`config.mk`:
```
export PLATFORM = asap7
export DESIGN_NAME = led_band_fc_chain_setter
export DESIGN_NICKNAME = d
export VERILOG_FILES = /design/src/rtl/led_band_fc_chain_setter.sv
export SDC_FILE = /design/constraint.sdc
export NUM_CORES = 1
export LEC_CHECK = 0
export BUFFER_PORTS_ARGS = -buffer_cell BUFx4_ASAP7_75t_R
export CAP_MARGIN = 20
export CORE_MARGIN = 1
export CORE_UTILIZATION = 57
export CORNER = WC
export CTS_CLUSTER_DIAMETER = 20
export DETAILED_ROUTE_END_ITERATION = 6
export PLACE_DENSITY = 0.85
export SYNTH_ARGS = -nofsm -noshare
export SYNTH_HDL_FRONTEND = slang
export SYNTH_SLANG_ARGS = --single-unit
```
`constraint.sdc`:
```
# times in ps, capacitances in fF
create_clock -name clk -period 880 [get_ports clk]
set_clock_uncertainty 15 [all_clocks]
set_input_delay 132 -clock clk [delete_from_list [all_inputs] [get_ports clk]]
set_output_delay 132 -clock clk [all_outputs]
set_load 2 [all_outputs]
```
`src/rtl/led_band_fc_chain_setter.sv`:
```
// FC word writer for daisy-chained LED band drivers: decodes FCWRTEN/WRTFC from LAT/SCLK
// and shifts a snapshot of each band's FC word onto its SOUT line, once per chained driver.
module led_band_fc_chain_setter #(
    parameter int unsigned N_BANDS       = 4,
    parameter int unsigned N_CHAIN       = 2,
    parameter int unsigned FC_W          = 48,
    parameter int unsigned FCWRTEN_EDGES = 15,
    parameter int unsigned WRTFC_EDGES   = 5,
    parameter logic [FC_W-1:0] DEFAULT_FC = 48'h5c0201008048,
    parameter int unsigned ADDR_W        = 2
) (
    input  logic               clk,
    input  logic               rst,
    input  logic               SCLK,
    input  logic               LAT,
    output logic [N_BANDS-1:0] SOUT,
    output logic               en,
    input  logic [ADDR_W-1:0]  hps_fc_addr,
    input  logic [FC_W-1:0]    hps_fc_data,
    input  logic               hps_fc_write,
    input  logic               hps_err_clr,
    output logic               fc_err_short,
    output logic               fc_err_overrun,
    output logic               busy
);
    localparam int unsigned CNT_MAX = ((FCWRTEN_EDGES > WRTFC_EDGES) ? FCWRTEN_EDGES : WRTFC_EDGES) + 1;
    localparam int unsigned CNT_W   = $clog2(CNT_MAX + 1);
    localparam int unsigned BIT_W   = (FC_W > 1) ? $clog2(FC_W) : 1;
    localparam int unsigned CH_W    = (N_CHAIN > 1) ? $clog2(N_CHAIN) : 1;

    typedef enum logic [1:0] {IDLE, SHIFT, WAIT_WRT} state_t;

    state_t            state, state_next;
    logic [FC_W-1:0]   fc     [N_BANDS];
    logic [FC_W-1:0]   shadow [N_BANDS];
    logic [BIT_W-1:0]  bit_idx;
    logic [CH_W-1:0]   chain_idx;
    logic [CNT_W-1:0]  lat_cnt;
    logic              prev_sclk;
    logic              posedge_sclk, shift_edge, fcwrten, wrtfc, last_bit;

    assign posedge_sclk = SCLK & ~prev_sclk;
    assign shift_edge   = posedge_sclk & ~LAT;
    // Counter still holds its pre-clear value on the first LAT-low cycle.
    assign fcwrten      = ~LAT & (lat_cnt == CNT_W'(FCWRTEN_EDGES));
    assign wrtfc        = ~LAT & (lat_cnt == CNT_W'(WRTFC_EDGES));
    assign last_bit     = (bit_idx == '0) & (chain_idx == CH_W'(N_CHAIN - 1));

    always_ff @(posedge clk) begin
        if (rst) begin
            prev_sclk <= 1'b0;
            lat_cnt   <= '0;
        end else begin
            prev_sclk <= SCLK;
            if (!LAT)
                lat_cnt <= '0;
            else if (posedge_sclk && lat_cnt != '1)
                lat_cnt <= lat_cnt + CNT_W'(1);
        end
    end

    always_ff @(posedge clk) begin
        if (rst) begin
            for (int unsigned b = 0; b < N_BANDS; b++)
                fc[b] <= DEFAULT_FC;
        end else if (hps_fc_write) begin
            for (int unsigned b = 0; b < N_BANDS; b++)
                if (hps_fc_addr == ADDR_W'(b))
                    fc[b] <= hps_fc_data;
        end
    end

    always_ff @(posedge clk) begin
        if (rst) begin
            state <= IDLE;
            en    <= 1'b1;
        end else begin
            state <= state_next;
            en    <= (state_next == IDLE);
        end
    end

    always_comb begin
        state_next = state;
        case (state)
            IDLE:     if (fcwrten) state_next = SHIFT;
            SHIFT:    if (wrtfc) state_next = IDLE;
                      else if (shift_edge && last_bit) state_next = WAIT_WRT;
            WAIT_WRT: if (wrtfc) state_next = IDLE;
            default:  state_next = IDLE;
        endcase
    end

    always_comb begin
        busy = (state != IDLE);
        for (int unsigned b = 0; b < N_BANDS; b++)
            SOUT[b] = (state == SHIFT) ? shadow[b][bit_idx] : 1'b0;
    end

    always_ff @(posedge clk) begin
        if (rst) begin
            bit_idx   <= '0;
            chain_idx <= '0;
            for (int unsigned b = 0; b < N_BANDS; b++)
                shadow[b] <= '0;
        end else begin
            if (state == IDLE && fcwrten) begin
                for (int unsigned b = 0; b < N_BANDS; b++)
                    shadow[b] <= fc[b];
                bit_idx   <= BIT_W'(FC_W - 1);
                chain_idx <= '0;
            end else if (state == SHIFT && !wrtfc && shift_edge) begin
                if (bit_idx != '0) begin
                    bit_idx <= bit_idx - BIT_W'(1);
                end else if (chain_idx != CH_W'(N_CHAIN - 1)) begin
                    bit_idx   <= BIT_W'(FC_W - 1);
                    chain_idx <= chain_idx + CH_W'(1);
                end
            end
        end
    end

    // Set wins over a simultaneous clear.
    always_ff @(posedge clk) begin
        if (rst) begin
            fc_err_short   <= 1'b0;
            fc_err_overrun <= 1'b0;
        end else begin
            if (state == SHIFT && wrtfc)
                fc_err_short <= 1'b1;
            else if (hps_err_clr)
                fc_err_short <= 1'b0;
            if (state == WAIT_WRT && shift_edge)
                fc_err_overrun <= 1'b1;
            else if (hps_err_clr)
                fc_err_overrun <= 1'b0;
        end
    end
endmodule

```
`asap7_excerpts/config.mk`:
```
# Some lines of asap7/config.mk
# A value set with ?= is a default, which the design's own settings replace.
export DONT_USE_CELLS          = *x1p*_ASAP7* *xp*_ASAP7*
export DONT_USE_CELLS          += SDF* ICG*
export IO_PLACER_H             ?= M4
export IO_PLACER_V             ?= M5
export PLACE_DENSITY ?= 0.60
export MIN_ROUTING_LAYER       ?= M2
export MIN_CLK_ROUTING_LAYER   ?= M4
export MAX_ROUTING_LAYER       ?= M7
```
`asap7_excerpts/tech.lef`:
```
# Some lines of asap7/lef/asap7_tech_1x_201209.lef
LAYER M2
  TYPE ROUTING ;
  DIRECTION HORIZONTAL ;
  WIDTH 0.018 ;
  PITCH 0.045 0.036 ;
END M2
LAYER M3
  TYPE ROUTING ;
  DIRECTION VERTICAL ;
  PITCH 0.036 ;
  WIDTH 0.018 ;
END M3
LAYER M4
  TYPE ROUTING ;
  DIRECTION HORIZONTAL ;
  PITCH 0.048 ;
  WIDTH 0.024 ;
END M4
LAYER M5
  TYPE ROUTING ;
  DIRECTION VERTICAL ;
  PITCH 0.048 ;
  WIDTH 0.024 ;
END M5
LAYER M6
  TYPE ROUTING ;
  DIRECTION HORIZONTAL ;
  PITCH 0.064 ;
  WIDTH 0.032 ;
END M6
LAYER M7
  TYPE ROUTING ;
  DIRECTION VERTICAL ;
  PITCH 0.064 ;
  WIDTH 0.032 ;
  TYPE ROUTING ;
  DIRECTION VERTICAL ;
END M7
# Some lines of asap7/lef/asap7sc7p5t_28_R_1x_220121a.lef
SITE asap7sc7p5t
  CLASS CORE ;
  SIZE 0.054 BY 0.270 ;
END asap7sc7p5t
```
`asap7_excerpts/setRC.tcl`:
```
# Some lines of asap7/setRC.tcl
# Resistance in kohm and capacitance in fF, per um of wire. Final timing uses extracted values instead.
set_layer_rc -layer M2 -resistance 4.62311E-02 -capacitance 1.84542E-01
set_layer_rc -layer M3 -resistance 3.63251E-02 -capacitance 1.53955E-01
set_layer_rc -layer M4 -resistance 2.03083E-02 -capacitance 1.89434E-01
set_layer_rc -layer M5 -resistance 1.93005E-02 -capacitance 1.71593E-01
set_layer_rc -layer M6 -resistance 1.18619E-02 -capacitance 1.76146E-01
set_layer_rc -layer M7 -resistance 1.25311E-02 -capacitance 1.47030E-01
set_wire_rc -signal -resistance 3.23151E-02 -capacitance 1.73323E-01
set_wire_rc -clock -resistance 5.13971E-02 -capacitance 1.44549E-01
```
`asap7_excerpts/cells.lib`:
```
/* Excerpt of the cell library that the flow read, with its values unchanged. Cells: for some kinds
   of gate, the type with the most instances after synthesis of run 1. It also covers part of the
   worst setup path after synthesis of run 1. Delay tables are given for some arcs of that path, cut
   to the rows and columns near its slews and loads. Of an arc's conditions, only those that set its
   delay on the path are kept. The other tables are samples, cut to their first index points. All
   files have the units and conditions of the first. Other cells, attributes and tables are omitted.
   */
/* asap7/lib/NLDM/asap7sc7p5t_AO_RVT_SS_nldm_211120.lib.gz */
library (asap7sc7p5t_AO_RVT_SS_nldm_211120) {
  delay_model : table_lookup;
  capacitive_load_unit (1,ff);
  leakage_power_unit : "1pW";
  time_unit : "1ps";
  voltage_unit : "1V";
  nom_temperature : 100;
  nom_voltage : 0.63;
  operating_conditions (PVT_0P63V_100C) {
    process : 1;
    temperature : 100;
    voltage : 0.63;
  }
  lu_table_template (delay_template_7x7_x1) {
    variable_1 : input_net_transition;
    variable_2 : total_output_net_capacitance;
  }
  cell (AO33x2_ASAP7_75t_R) {
    area : 0.1458;
    pin (Y) {
      direction : output;
      function : "(A1 * A2 * A3) + (B1 * B2 * B3)";
      timing () {
        related_pin : "B3";
        timing_sense : positive_unate;
        timing_type : combinational;
        when : "(A1 * A2 * !A3 * B1 * B2)";
        cell_fall (delay_template_7x7_x1) {
          index_1 ("10, 20");
          index_2 ("1.44, 2.88");
          values ( \
            "62.9545, 69.5656", \
            "65.7306, 72.3679" \
          );
        }
      }
    }
    pin (A1) {
      direction : input;
      capacitance : 0.457158;
      rise_capacitance : 0.454522;
      fall_capacitance : 0.457158;
    }
    pin (A2) {
      direction : input;
      capacitance : 0.395074;
      rise_capacitance : 0.395074;
      fall_capacitance : 0.392174;
    }
    pin (A3) {
      direction : input;
      capacitance : 0.428775;
      rise_capacitance : 0.428775;
      fall_capacitance : 0.424403;
    }
    pin (B1) {
      direction : input;
      capacitance : 0.49015;
      rise_capacitance : 0.49015;
      fall_capacitance : 0.490097;
    }
    pin (B2) {
      direction : input;
      capacitance : 0.432394;
      rise_capacitance : 0.432394;
      fall_capacitance : 0.427358;
    }
    pin (B3) {
      direction : input;
      capacitance : 0.453133;
      rise_capacitance : 0.453133;
      fall_capacitance : 0.447244;
    }
  }
}
/* asap7/lib/NLDM/asap7sc7p5t_INVBUF_RVT_SS_nldm_220122.lib.gz */
library (asap7sc7p5t_INVBUF_RVT_SS_nldm_211120) {
  lu_table_template (delay_template_7x7_x1) {
    variable_1 : input_net_transition;
    variable_2 : total_output_net_capacitance;
  }
  cell (BUFx2_ASAP7_75t_R) {
    area : 0.0729;
    leakage_power () {
      value : 1885.9;
    }
    pin (Y) {
      direction : output;
      function : "A";
    }
    pin (A) {
      direction : input;
      capacitance : 0.5065;
      rise_capacitance : 0.5065;
      fall_capacitance : 0.506375;
    }
  }
  cell (BUFx6f_ASAP7_75t_R) {
    area : 0.1458;
    pin (Y) {
      direction : output;
      function : "A";
      timing () {
        related_pin : "A";
        timing_sense : positive_unate;
        timing_type : combinational;
        cell_fall (delay_template_7x7_x1) {
          index_1 ("20, 40, 80");
          index_2 ("2.88, 5.76");
          values ( \
            "28.8082, 32.1925", \
            "35.6888, 39.0962", \
            "45.8207, 49.4843" \
          );
        }
      }
    }
    pin (A) {
      direction : input;
      capacitance : 1.11924;
      rise_capacitance : 1.11924;
      fall_capacitance : 1.11802;
    }
  }
  cell (INVx1_ASAP7_75t_R) {
    area : 0.04374;
    leakage_power () {
      value : 707.158;
    }
    pin (Y) {
      direction : output;
      function : "!A";
    }
    pin (A) {
      direction : input;
      capacitance : 0.578766;
      rise_capacitance : 0.578766;
      fall_capacitance : 0.578112;
    }
  }
  cell (INVx5_ASAP7_75t_R) {
    area : 0.10206;
    pin (Y) {
      direction : output;
      function : "!A";
      timing () {
        related_pin : "A";
        timing_sense : negative_unate;
        timing_type : combinational;
        cell_fall (delay_template_7x7_x1) {
          index_1 ("40, 80, 160, 320");
          index_2 ("5.76, 11.52");
          values ( \
            "21.0654, 28.5784", \
            "28.4184, 39.0966", \
            "38.5267, 53.4455", \
            "52.1485, 72.7134" \
          );
        }
      }
    }
    pin (A) {
      direction : input;
      capacitance : 2.69779;
      rise_capacitance : 2.69779;
      fall_capacitance : 2.69494;
    }
  }
}
/* asap7/lib/NLDM/asap7sc7p5t_OA_RVT_SS_nldm_211120.lib.gz */
library (asap7sc7p5t_OA_RVT_SS_nldm_211120) {
  lu_table_template (delay_template_7x7_x1) {
    variable_1 : input_net_transition;
    variable_2 : total_output_net_capacitance;
  }
  power_lut_template (power_template_7x7_x1) {
    variable_1 : input_transition_time;
    variable_2 : total_output_net_capacitance;
  }
  cell (OA211x2_ASAP7_75t_R) {
    area : 0.11664;
    pin (Y) {
      direction : output;
      function : "(A1 * B * C) + (A2 * B * C)";
      timing () {
        related_pin : "B";
        timing_sense : positive_unate;
        timing_type : combinational;
        when : "(A1 * A2 * C)";
        cell_fall (delay_template_7x7_x1) {
          index_1 ("10, 20");
          index_2 ("1.44, 2.88");
          values ( \
            "54.3689, 60.5942", \
            "57.5715, 63.7942" \
          );
        }
      }
    }
    pin (A1) {
      direction : input;
      capacitance : 0.452518;
      rise_capacitance : 0.450054;
      fall_capacitance : 0.452518;
    }
    pin (A2) {
      direction : input;
      capacitance : 0.481403;
      rise_capacitance : 0.481403;
      fall_capacitance : 0.480953;
    }
    pin (B) {
      direction : input;
      capacitance : 0.364942;
      rise_capacitance : 0.364942;
      fall_capacitance : 0.359935;
    }
    pin (C) {
      direction : input;
      capacitance : 0.375156;
      rise_capacitance : 0.375156;
      fall_capacitance : 0.368269;
    }
  }
  cell (OA21x2_ASAP7_75t_R) {
    area : 0.10206;
    leakage_power () {
      value : 2495.68;
    }
    pin (Y) {
      direction : output;
      function : "(A1 * B) + (A2 * B)";
      internal_power () {
        related_pin : "B";
        when : "(!A1 * A2)";
        rise_power (power_template_7x7_x1) {
          index_1 ("5, 10");
          index_2 ("1.44, 2.88, 5.76");
          values ( \
            "0.137654, 0.143701, 0.149335", \
            "0.135728, 0.141562, 0.147293" \
          );
        }
      }
    }
    pin (A1) {
      direction : input;
      capacitance : 0.513005;
      rise_capacitance : 0.508331;
      fall_capacitance : 0.513005;
    }
    pin (A2) {
      direction : input;
      capacitance : 0.542924;
      rise_capacitance : 0.542924;
      fall_capacitance : 0.542145;
    }
    pin (B) {
      direction : input;
      capacitance : 0.531608;
      rise_capacitance : 0.531608;
      fall_capacitance : 0.525547;
    }
  }
}
/* asap7/lib/NLDM/asap7sc7p5t_SEQ_RVT_SS_nldm_220123.lib */
library (asap7sc7p5t_SEQ_RVT_SS_nldm_220123) {
  lu_table_template (delay_template_7x7) {
    variable_1 : input_net_transition;
    variable_2 : total_output_net_capacitance;
  }
  power_lut_template (passive_power_template_7x1) {
    variable_1 : input_transition_time;
  }
  cell (DFFHQNx1_ASAP7_75t_R) {
    area : 0.2916;
    leakage_power () {
      value : 3148.24;
    }
    pin (QN) {
      direction : output;
      function : "IQN";
      timing () {
        related_pin : "CLK";
        timing_sense : non_unate;
        timing_type : rising_edge;
        cell_rise (delay_template_7x7) {
          index_1 ("5, 10");
          index_2 ("5.76, 11.52, 23.04");
          values ( \
            "110.158, 148.157, 222.098", \
            "111.962, 149.964, 223.905" \
          );
        }
      }
    }
    pin (CLK) {
      direction : input;
      capacitance : 0.446638;
      rise_capacitance : 0.446567;
      fall_capacitance : 0.446638;
      internal_power () {
        when : "(!D * !QN)";
        fall_power (passive_power_template_7x1) {
          index_1 ("5, 10");
          values ( \
            "0.451302, 0.449199" \
          );
        }
      }
    }
    pin (D) {
      direction : input;
      capacitance : 0.524726;
      rise_capacitance : 0.524726;
      fall_capacitance : 0.518657;
    }
    ff (IQN,IQNN) {
      clocked_on : "CLK";
      next_state : "!D";
    }
  }
}
/* asap7/lib/NLDM/asap7sc7p5t_SIMPLE_RVT_SS_nldm_211120.lib.gz */
library (asap7sc7p5t_SIMPLE_RVT_SS_nldm_211120) {
  lu_table_template (delay_template_7x7_x1) {
    variable_1 : input_net_transition;
    variable_2 : total_output_net_capacitance;
  }
  cell (AND2x4_ASAP7_75t_R) {
    area : 0.1458;
    pin (Y) {
      direction : output;
      function : "(A * B)";
      timing () {
        related_pin : "A";
        timing_sense : positive_unate;
        timing_type : combinational;
        cell_fall (delay_template_7x7_x1) {
          index_1 ("20, 40");
          index_2 ("2.88, 5.76");
          values ( \
            "33.8165, 38.4801", \
            "41.166, 45.7894" \
          );
        }
      }
    }
    pin (A) {
      direction : input;
      capacitance : 0.952813;
      rise_capacitance : 0.952813;
      fall_capacitance : 0.933266;
    }
    pin (B) {
      direction : input;
      capacitance : 0.914873;
      rise_capacitance : 0.914334;
      fall_capacitance : 0.914873;
    }
  }
  cell (NAND2x1_ASAP7_75t_R) {
    area : 0.08748;
    leakage_power () {
      value : 1019.9;
    }
    pin (Y) {
      direction : output;
      function : "(!A) + (!B)";
    }
    pin (A) {
      direction : input;
      capacitance : 0.924899;
      rise_capacitance : 0.924899;
      fall_capacitance : 0.89242;
    }
    pin (B) {
      direction : input;
      capacitance : 0.924444;
      rise_capacitance : 0.924352;
      fall_capacitance : 0.924444;
    }
  }
  cell (OR3x1_ASAP7_75t_R) {
    area : 0.08748;
    pin (Y) {
      direction : output;
      function : "(A) + (B) + (C)";
      timing () {
        related_pin : "C";
        timing_sense : positive_unate;
        timing_type : combinational;
        cell_fall (delay_template_7x7_x1) {
          index_1 ("5, 10, 20");
          index_2 ("0.72, 1.44");
          values ( \
            "43.1336, 48.6578", \
            "44.2832, 49.8127", \
            "46.2898, 51.8108" \
          );
        }
      }
    }
    pin (A) {
      direction : input;
      capacitance : 0.549179;
      rise_capacitance : 0.549179;
      fall_capacitance : 0.548439;
    }
    pin (B) {
      direction : input;
      capacitance : 0.510903;
      rise_capacitance : 0.504309;
      fall_capacitance : 0.510903;
    }
    pin (C) {
      direction : input;
      capacitance : 0.511424;
      rise_capacitance : 0.50249;
      fall_capacitance : 0.511424;
    }
  }
}
```
* Use of the excerpt's cells after synthesis of run 1
** Instances and area
- DFFHQNx1 :: number 402, area 117.223 um^2
- OA21x2 :: number 200, area 20.412 um^2
- BUFx2 :: number 97, area 7.071 um^2
- INVx1 :: number 81, area 3.543 um^2
- NAND2x1 :: number 66, area 5.774 um^2
- OR3x1 :: number 53, area 4.636 um^2
- OA211x2 :: number 44, area 5.132 um^2
- BUFx6f :: number 7, area 1.021 um^2
- AO33x2 :: number 6, area 0.875 um^2
- AND2x4 :: number 2, area 0.292 um^2
- INVx5 :: number 1, area 0.102 um^2
- other types (27) :: number 588, area 71.340 um^2
- all cells :: number 1547, area 237.421 um^2

* Slew, load and delay along the worst setup path after synthesis of run 1
OpenSTA, ideal clock, no wires.
** Start of the path
- Path type :: flip-flop to output port
- Clock arrival at the launching flip-flop :: 0.0 ps
** Arcs
- DFFHQNx1 :: arc CLK to QN, transitions rise to rise, input slew 0.0 ps, load 5.95 fF, cell delay 109.6 ps
- INVx5 :: arc A to Y, transitions rise to fall, input slew 99.7 ps, load 6.51 fF, cell delay 32.4 ps
- AND2x4 :: arc A to Y, transitions fall to fall, input slew 35.6 ps, load 2.53 fF, cell delay 39.0 ps
- BUFx12f :: arc A to Y, transitions fall to fall, input slew 14.5 ps, load 4.62 fF, cell delay 26.4 ps
- AO33x2 :: arc B3 to Y, transitions fall to fall, input slew 11.8 ps, load 0.51 fF, cell delay 59.2 ps
- OR3x1 :: arc C to Y, transitions fall to fall, input slew 19.9 ps, load 0.36 fF, cell delay 43.5 ps
- OA211x2 :: arc B to Y, transitions fall to fall, input slew 15.3 ps, load 0.45 fF, cell delay 51.8 ps
- OA211x2 :: arc A1 to Y, transitions fall to fall, input slew 19.4 ps, load 1.12 fF, cell delay 50.7 ps
- BUFx6f :: arc A to Y, transitions fall to fall, input slew 22.9 ps, load 2.00 fF, cell delay 28.8 ps
** At the end point
- Data arrival time :: 441.4 ps
- Required time :: 733.0 ps
- Setup slack :: 291.6 ps

==> run metrics, run 1 <==
status finished with violations; violated checks slew limit; Tmin final 861 ps; worst path cell trace AND2x2 -> OA211x2 -> OR4x1 -> AOI221x1 -> AOI211x1 -> BUFx4; WP buf/inv 1; Leakage around 3500 nW; M2 global-route usage 25.8%; HPWL Detailed 2920 µm; synthesized instance count 1,547; Via density 8.51; post-synth top area share between 40% and 50%; M4 global-route usage 2.10%; 1st-iter DRT viols 362; htree depth 2; placed cells 1,649; Core ar. 412 µm²; gp weighted congestion 0.558; Slew @ Worst Pin 338 ps; DP Area approximately 240 µm²; vias in the first global route 13,400; gr busiest metal M2; Pins Over Slew Limit 28; TritonCTS buffer count 46; arrival time at the worst endpoint 714 ps; Worst-path clk slew 24 ps; overall power 831 µW; CTS root buf BUFx4; Synth cell types 38; CP startpoint kind register; Fill cells 1,855; Max-Cap Viols 0; top post-synthesis cells by area DFFHQNx1 49%, OAI22x1 12%, OA21x2 8.6%; share of layout cells above drive strength 1 32.6%; Die H 22.4 µm; Final Setup Violations 0; worst-path maximum fanout 21; Setup TNS 0 ps; Fin. Hold Viols 0; antenna-violating nets left 0; final wirelength 4450 µm; Finished Cell Area about 250 µm²; CP top delay family compound AO/OA/AOI/OAI gates; fmax 1160 MHz; Slowest cell on crit path DFFHQNx1; clk sink count 402; Die X 22.4 µm; Buffers on Ports 63; grt ovf 0; # IOs 64; Inserted Diodes 0; sequential area share after synthesis ~49%; Synth Flop Type DFFHQNx1; DRC violations left 0; Commonest cells post-synth 402 x DFFHQNx1, 200 x OA21x2, 193 x OAI22x1, 160 x OAI21x1, 97 x BUFx2; CP Class reg2out; row cnt 75; CP Capture Type output port; Post-Place Setup Slack 134 ps; pin count of the biggest net entering global routing 103; Area Overhead vs Synth 6.25%; Post-Syn Area 237 µm²; final worst slack 18.8 ps; top-count cell post-synth DFFHQNx1; R2R Setup Slk 321 ps; Cell Pwr Density 3290 nW/µm²; Total GRT Usage between 10% and 20%; Final Core Density about 60%; CTS tree built; Multi-input gate area 105 µm²; Async S/R FF share, synth 0%; Net Count, Synth 1,603; die area 502 µm²; fin crit share 97.9%; Req. time, crit path 733 ps; Synth Register Bits ~400; Clk Latency, worst-skew pair 149 ps; Slew HR -5.51%; RSZ-0062 raised after global routing false; largest area contributor in the netlist DFFHQNx1; Max rail drop VDD 0.00154 V; # nets final 1,607; routed len/inst between 2 and 3 µm; Global Route M3 Usage 21.6%; Post-Syn Area per Cell between 0.15 and 0.2 µm²; global-route wire length before repair 7050 µm; final std cells w/o fill 1,730; CTS Buffer Depth 3; Register Area between 100 and 150 µm²; First-pass DRT Iterations 4; starting density of the core roughly 58%; biggest cell delay along the critical path 152 ps; Hold Slack 16.9 ps; Vias 14,700; Synth Warn # 1; Min-Delay Path Class in2reg
[placed cells by master, fill, tap and decap left out, types with 8 or more instances in the layout]
cell / synthesis / routed
OR2x2: 15 / 15
DFFHQNx1: 402 / 401
BUFx4: 0 / 67
AO21x1: 45 / 45
INVx1: 81 / 81
AOI21x1: 10 / 10
BUFx4f: 3 / 13
NAND2x1: 66 / 66
BUFx5: 0 / 10
OAI22x1: 193 / 193
OR3x1: 53 / 53
NOR2x1: 8 / 8
OR4x1: 8 / 8
AND2x2: 59 / 59
BUFx2: 97 / 18
OA21x2: 200 / 200
AOI211x1: 9 / 9
OA211x2: 44 / 44
OAI21x1: 160 / 160
BUFx6f: 7 / 11
BUFx8: 0 / 43
[final timing paths]
check	start	to	cells after the start
hold reg to reg	fc[0][42]	shadow[0][42]	1
setup / recovery	bit_idx[2]	SOUT[1]	6
setup reg to reg	bit_idx[0]	bit_idx[4]	7
hold / removal	hps_err_clr	fc_err_overrun	3
[where the power goes]
part           internal, mW  switching [mW]
clock network         0.185           0.143
logic                0.0219          0.0253
registers             0.442          0.0102
total                 0.649           0.179
[flip-flops by register name, summed over array words and instances (netlist names), 2 cells and up]
signal and count:
bit_idx 6, fc 192, lat_cnt 5, shadow 192
state 2
[tightest hold or removal path: cells and delay by family]
kind,cells,cell delay (ps)
buffers and inverters,1,29
AOI/OAI and AO/OA,1,12
and+or+nand+nor,1,28
[layer usage]
metal | routed length, µm | share of wire (%)
M7 | 0 | 0
M6 | 0 | 0
M5 | 107 | 2.4
M4 | 413 | 9.3
M2 | 1710 | 38
M3 | 2230 | 50
[area by class of cell]
cell class,count,area share (%)
Inverter,84,1.62
Multi-Input combinational cell,921,41.5
Clock buffer,75,4.46
Sequential cell,402,46.5
Tap cell,150,1.73
Timing Repair Buffer,96,4.11
Clock inverter,2,0.0578
[kinds of logic after synthesis]
group	after synthesis	synth area share, %
compound gates	691	35.2
flops	402	49.4
buf+inv	225	6.55
simple gates	223	8.44
xor+xnor	6	0.405
[timing repair]
item                                    CTS  global route
endpoints found under the setup margin    4             4
hold endpoints to repair                  0             1
pin swaps                                 0             1
resized for setup                         4             8
hold buffers                              0             1
gates cloned                              0             1
setup buffers                             0             2
Power figures use the tool's default switching activity.
==> inputs of run 2 (changes only) <==
Clock period 880 ps to 1090 ps, I/O delays scaled along.
==> run 2 against run 1 <==
Effect of this change:
- power is 19% lower
- critical path depth is 2 higher
- cell area is 0.82% lower
- clock-buffer cell count is 5 higher
- highest routed layer unchanged
- clock power is 20% lower
- die area stayed put
- the run now ends clean
- wire length is 0.43% lower
- setup slack better by 96 ps
- register-to-register slack better by 120 ps
- via count is 1.3% lower
- combinational power is 18% lower
==> run metrics, run 2 (same netlist as run 1, synthesis figures left out) <==
status complete, no violations; Register Area 117 µm² (unchanged); HPWL Detailed 2890 µm (-1.1%); die area 502 µm² (unchanged); clk sink count 402 (unchanged); TritonCTS buffer count 47 (+2.2%); row cnt 75 (unchanged); # nets final 1,594 (-0.81%); antenna-violating nets left 0 (unchanged); postcts setup bufs 0 (unchanged); grt ovf 0 (unchanged); Area Overhead vs Synth 5.39%; Die X 22.4 µm (unchanged); Fin. Hold Viols 0 (unchanged); Total GRT Usage 10.5% (-0.095 points); Die H 22.4 µm (unchanged); Setup TNS 0 ps (unchanged); CTS tree built; CP Capture Type output port; Inserted Diodes 0 (unchanged); fmax between 1000 and 1500 MHz; routed len/inst 2.58 µm (about the same); vias in the first global route 13,100 (-2.2%); DP Area 239 µm² (-0.56%); Top Registers fc: 192 flops, shadow: 192 flops, bit_idx: 6 flops; DRC violations left 0 (unchanged); Final Setup Violations 0 (unchanged); share of layout cells above drive strength 1 32.3% (-0.34 points); Fill cells 1,881 (+1.4%); Vias 14,500 (-1.3%); most common cell after layout, fill and taps aside DFFHQNx1; RSZ-0062 raised after global routing false; Multi-input gate area 105 µm² (-0.14%); Clk Latency, worst-skew pair 150 ps (about the same); Max-Cap Viols 0 (unchanged); Via density 8.44 (-0.81%); Slew @ Worst Pin 266 ps (-71.3 ps); final std cells w/o fill 1,722 (-0.46%); Req. time, crit path 912 ps (+178 ps); CP Class reg2out; CTS root buf BUFx4; CTS Buffer Depth 3 (unchanged); Slew HR 16.8% (+22 points); Min-Delay Path Class in2reg; Buffers on Ports 63 (unchanged); gp weighted congestion 0.564 (+1.0%); # IOs 64 (unchanged); Finished Cell Area 250 µm² (-0.82%); final wirelength 4440 µm (-0.43%); Cell Pwr Density 2680 nW/µm² (-19%); arrival time at the worst endpoint 797 ps (+82 ps); pin count of the biggest net entering global routing 94 (-8.7%); global-route wire length before repair 6940 µm (-1.5%); First-pass DRT Iterations 4 (unchanged); Worst-path clk slew 24 ps (about the same); 1st-iter DRT viols 492 (+36%); Tmin final 975 ps; placed cells 1,639 (-0.61%); Max rail drop VDD 0.000911 V (-41%); CP startpoint kind register; htree depth 2 (unchanged); Pins Over Slew Limit 0 (-100%); starting density of the core 57.6% (unchanged); Core ar. 412 µm² (unchanged); Resized Gates After CTS 0 (-4); most frequent cells in the layout 401 x DFFHQNx1, 200 x OA21x2, 193 x OAI22x1; fin crit share 89.5%; Leakage 3400 nW (-1.7%); worst-path maximum fanout 69 (+230%); cts hold-fix bufs 0 (unchanged)
## run 2: cell count changes in the layout (fill, tap and decap cells not counted), sizes merged
| cell | change |
|---|---|
| BUF | -8 |
| INV | +2 |
| CKINVDC | -1 |
| NOR2 | -1 |
## run 2: path summary, 6_finish.rpt
check | slack (ps) | endpoint | start | depth (start not counted)
worst min-delay path | 45 | fc_err_overrun | hps_err_clr | 3
worst max-delay path | 115 | SOUT[3] | bit_idx[0] | 8
worst min register to register | 51 | shadow[1][15] | fc[1][15] | 1
worst max register to register | 444 | bit_idx[3] | bit_idx[0] | 7
## run 2: layout make-up
cell class,count,area share (%)
sequential,402,46.9
timing repair buffer,83,3.46
inverter,84,1.53
multi-input combinational,920,41.8
clock buffer,80,4.48
tap,150,1.75
clock inverter,3,0.105
## run 2: worst max-delay path, cell delays in order (launching register included)
cell and delay (ps):
DFFHQNx3 152, INVx4 128, BUFx5 95, AO21x1 35
AO22x1 36, AOI221x1 20, AO221x1 58, OA211x2 60
BUFx4 45
## run 2: per-stage QoR
step / setup WS [ps] / hold WS, ps / total power [mW] / utilization (%)
floorplan: 470 / 58.2 / 0.409 / -
global placement: 291 / 60.7 / 0.417 / 57.9
detailed placement: 283 / 61.5 / 0.418 / 57.9
CTS: 116 / 37.7 / 0.671 / 60.7
global route: 77.7 / 28.5 / 0.686 / 60.7
finish: 115 / 45.0 / 0.670 / 60.7
## run 2: layer usage
layer / vias to the layer above / track usage, % / routed length (µm) / part of all wire [%]
M7: - / 0 / 0 / 0
M6: 0 / 0 / 0 / 0
M5: 0 / 2.42 / 114 / 2.6
M4: 114 / 2.15 / 420 / 9.5
M3: 823 / 21.2 / 2180 / 49
M2: 8084 / 25.6 / 1720 / 39
M1: 5514 / - / - / -
## run 2: report_power, final
group | total [mW] | internal, mW | switching [mW]
registers | 0.366 | 0.357 | 0.00819
clock network | 0.264 | 0.147 | 0.116
logic | 0.0403 | 0.0179 | 0.0203
total | 0.670 | 0.521 | 0.145
==> inputs of run 3 (changes only) <==
Settings changed: CORE_UTILIZATION 57 to 33, PLACE_DENSITY 0.85 to 0.59.
Clock period 1090 ps to 1115 ps, I/O delays scaled along.
==> run 3 against run 2 <==
Effect of this change:
- cell area rose by 1.0%
- clock power barely moved
- flip-flop and latch count did not move
- hold slack improved by 1.4 ps
- first-iteration DRC count fell by 31%
- via count fell by 2.5%
- clock-buffer cell count fell by 43
- combinational power fell by 1%
- cell count rose by 3.6%
- critical endpoint is now SOUT[2]
- core utilization fell by 25 points
- global-route usage fell by 3.6 points
- wire length rose by 10%
- largest power group unchanged
==> run metrics, run 3 (same netlist as run 1, synthesis figures left out) <==
share of layout cells above drive strength 1 30.7% (-1.6 points); CP most frequent cell OA211x2; CP Class reg2out; RSZ-0062 raised after global routing false; row cnt 99 (+32%); CP startpoint kind register; CP top delay family compound AO/OA/AOI/OAI gates; Top Registers fc: 192 flops, shadow: 192 flops, bit_idx: 6 flops; Resized Gates After CTS 0 (unchanged); Clk Latency, worst-skew pair 137 ps (-13 ps); CTS tree built; pin count of the biggest net entering global routing 96 (+2.1%); final wirelength 4890 µm (+10%); most frequent cells in the layout 401 x DFFHQNx1, 200 x OA21x2, 193 x OAI22x1; Vias 14,200 (-2.5%); Total GRT Usage 6.94% (-3.6 points); gp weighted congestion 0.542 (-3.9%); Inserted Diodes 0 (unchanged); 1st-iter DRT viols 341 (-31%); # IOs 64 (unchanged); First-pass DRT Iterations 4 (unchanged); worst path cell trace NOR2x1 -> OA211x2 -> OR4x1 -> AO221x1 -> OA211x2 -> BUFx4; Leakage 3420 nW (+0.62%); Die H 28.8 µm (+29%); biggest cell delay along the critical path 158 ps (+5 ps); Min-Delay Path Class reg2reg; Max-Cap Viols 0 (unchanged); fmax 1040 MHz; CTS root buf BUFx8; Slew @ Worst Pin 307 ps (+40.4 ps); htree depth 1 (-1); Pins Over Slew Limit 0 (unchanged); postcts setup bufs 0 (unchanged); fin crit share 86.1%; final std cells w/o fill 1,784 (+3.6%); Fin. Hold Viols 0 (unchanged); Final Setup Violations 0 (unchanged); Detail Route M4 WL 291 µm (-31%); Core ar. 716 µm² (+74%); DR WL M3 2340 µm (+7.3%); Cell Pwr Density 2620 nW/µm² (-2.0%); Slowest cell on crit path DFFHQNx1; vias in the first global route 12,800 (-2.0%); Req. time, crit path 933 ps (+21 ps); CP Capture Type output port; status complete, no violations; routed len/inst 2.74 µm (+6.4%); HPWL Detailed 3200 µm (+11%); Slew HR 4.15% (-13 points); CTS Buffer Depth 3 (unchanged); arrival time at the worst endpoint 778 ps (-19 ps); # nets final 1,575 (-1.2%); Tmin final approximately 960 ps; most common cell after layout, fill and taps aside DFFHQNx1; Die X 28.8 µm (+29%); starting density of the core 33.2% (-24 points); antenna-violating nets left 0 (unchanged); Buffers on Ports 63 (unchanged); WP buf/inv 1 (-2); DRC violations left 0 (unchanged); clk sink count 402 (unchanged); Worst-path clk slew 26 ps (+3 ps); Fill cells 3,179 (+69%); TritonCTS buffer count 24 (-49%); die area 831 µm² (+65%); worst-path maximum fanout 20 (-71%); grt ovf 0 (unchanged); cts hold-fix bufs 0 (unchanged); Via density 7.94 (-5.9%); global-route wire length before repair 7410 µm (+6.8%); M2 WL 2090 µm (+21%); Area Overhead vs Synth 6.44%; Max rail drop VDD 0.00117 V (+28%); placed cells 1,741 (+6.2%); Setup TNS 0 ps (unchanged)
run 3: power breakdown:
group | internal [mW] | switching, mW
logic | 0.0178 | 0.0200
registers | 0.349 | 0.00787
clock network | 0.146 | 0.119
total | 0.513 | 0.147
run 3: area by class of cell:
cell class / instances / area (µm²) / area share (%)
clock buffers: 37 / 9.75 / 3.86
flip-flops and latches: 402 / 117 / 46.4
inverters: 84 / 3.82 / 1.51
repair buffers: 87 / 8.91 / 3.53
multi-input cells: 920 / 105 / 41.4
well taps: 248 / 7.23 / 2.86
clock inverters: 6 / 1.11 / 0.438
run 3: path summary, 6_finish.rpt:
check	slack [ps]	endpoint	startpoint	depth (start not counted)
worst min register to register	46	shadow[3][24]	fc[3][24]	1
worst max register to register	462	bit_idx[3]	bit_idx[0]	7
worst max-delay path	155	SOUT[2]	bit_idx[1]	6
worst min-delay path	46	shadow[3][24]	fc[3][24]	1
run 3: metal layers:
metal	vias up	part of all wire (%)	GRT usage, %
M7	-	0	0
M6	0	0	0
M5	0	3.5	1.64
M4	73	6.0	1.46
M3	495	48	13.7
M2	8144	43	17.0
M1	5459	-	-
run 3: stage by stage:
step	area, µm²	hold WS [ps]	utilization (%)	power [mW]	setup slack [ps]
after floorplan	237	58.2	-	0.399	491
final	253	46.3	35.3	0.663	155
after CTS	253	48.9	35.3	0.667	153
after detailed placement	242	60.6	33.8	0.409	302
after global routing	253	49.4	35.3	0.678	123
after global placement	242	60.6	33.8	0.408	305
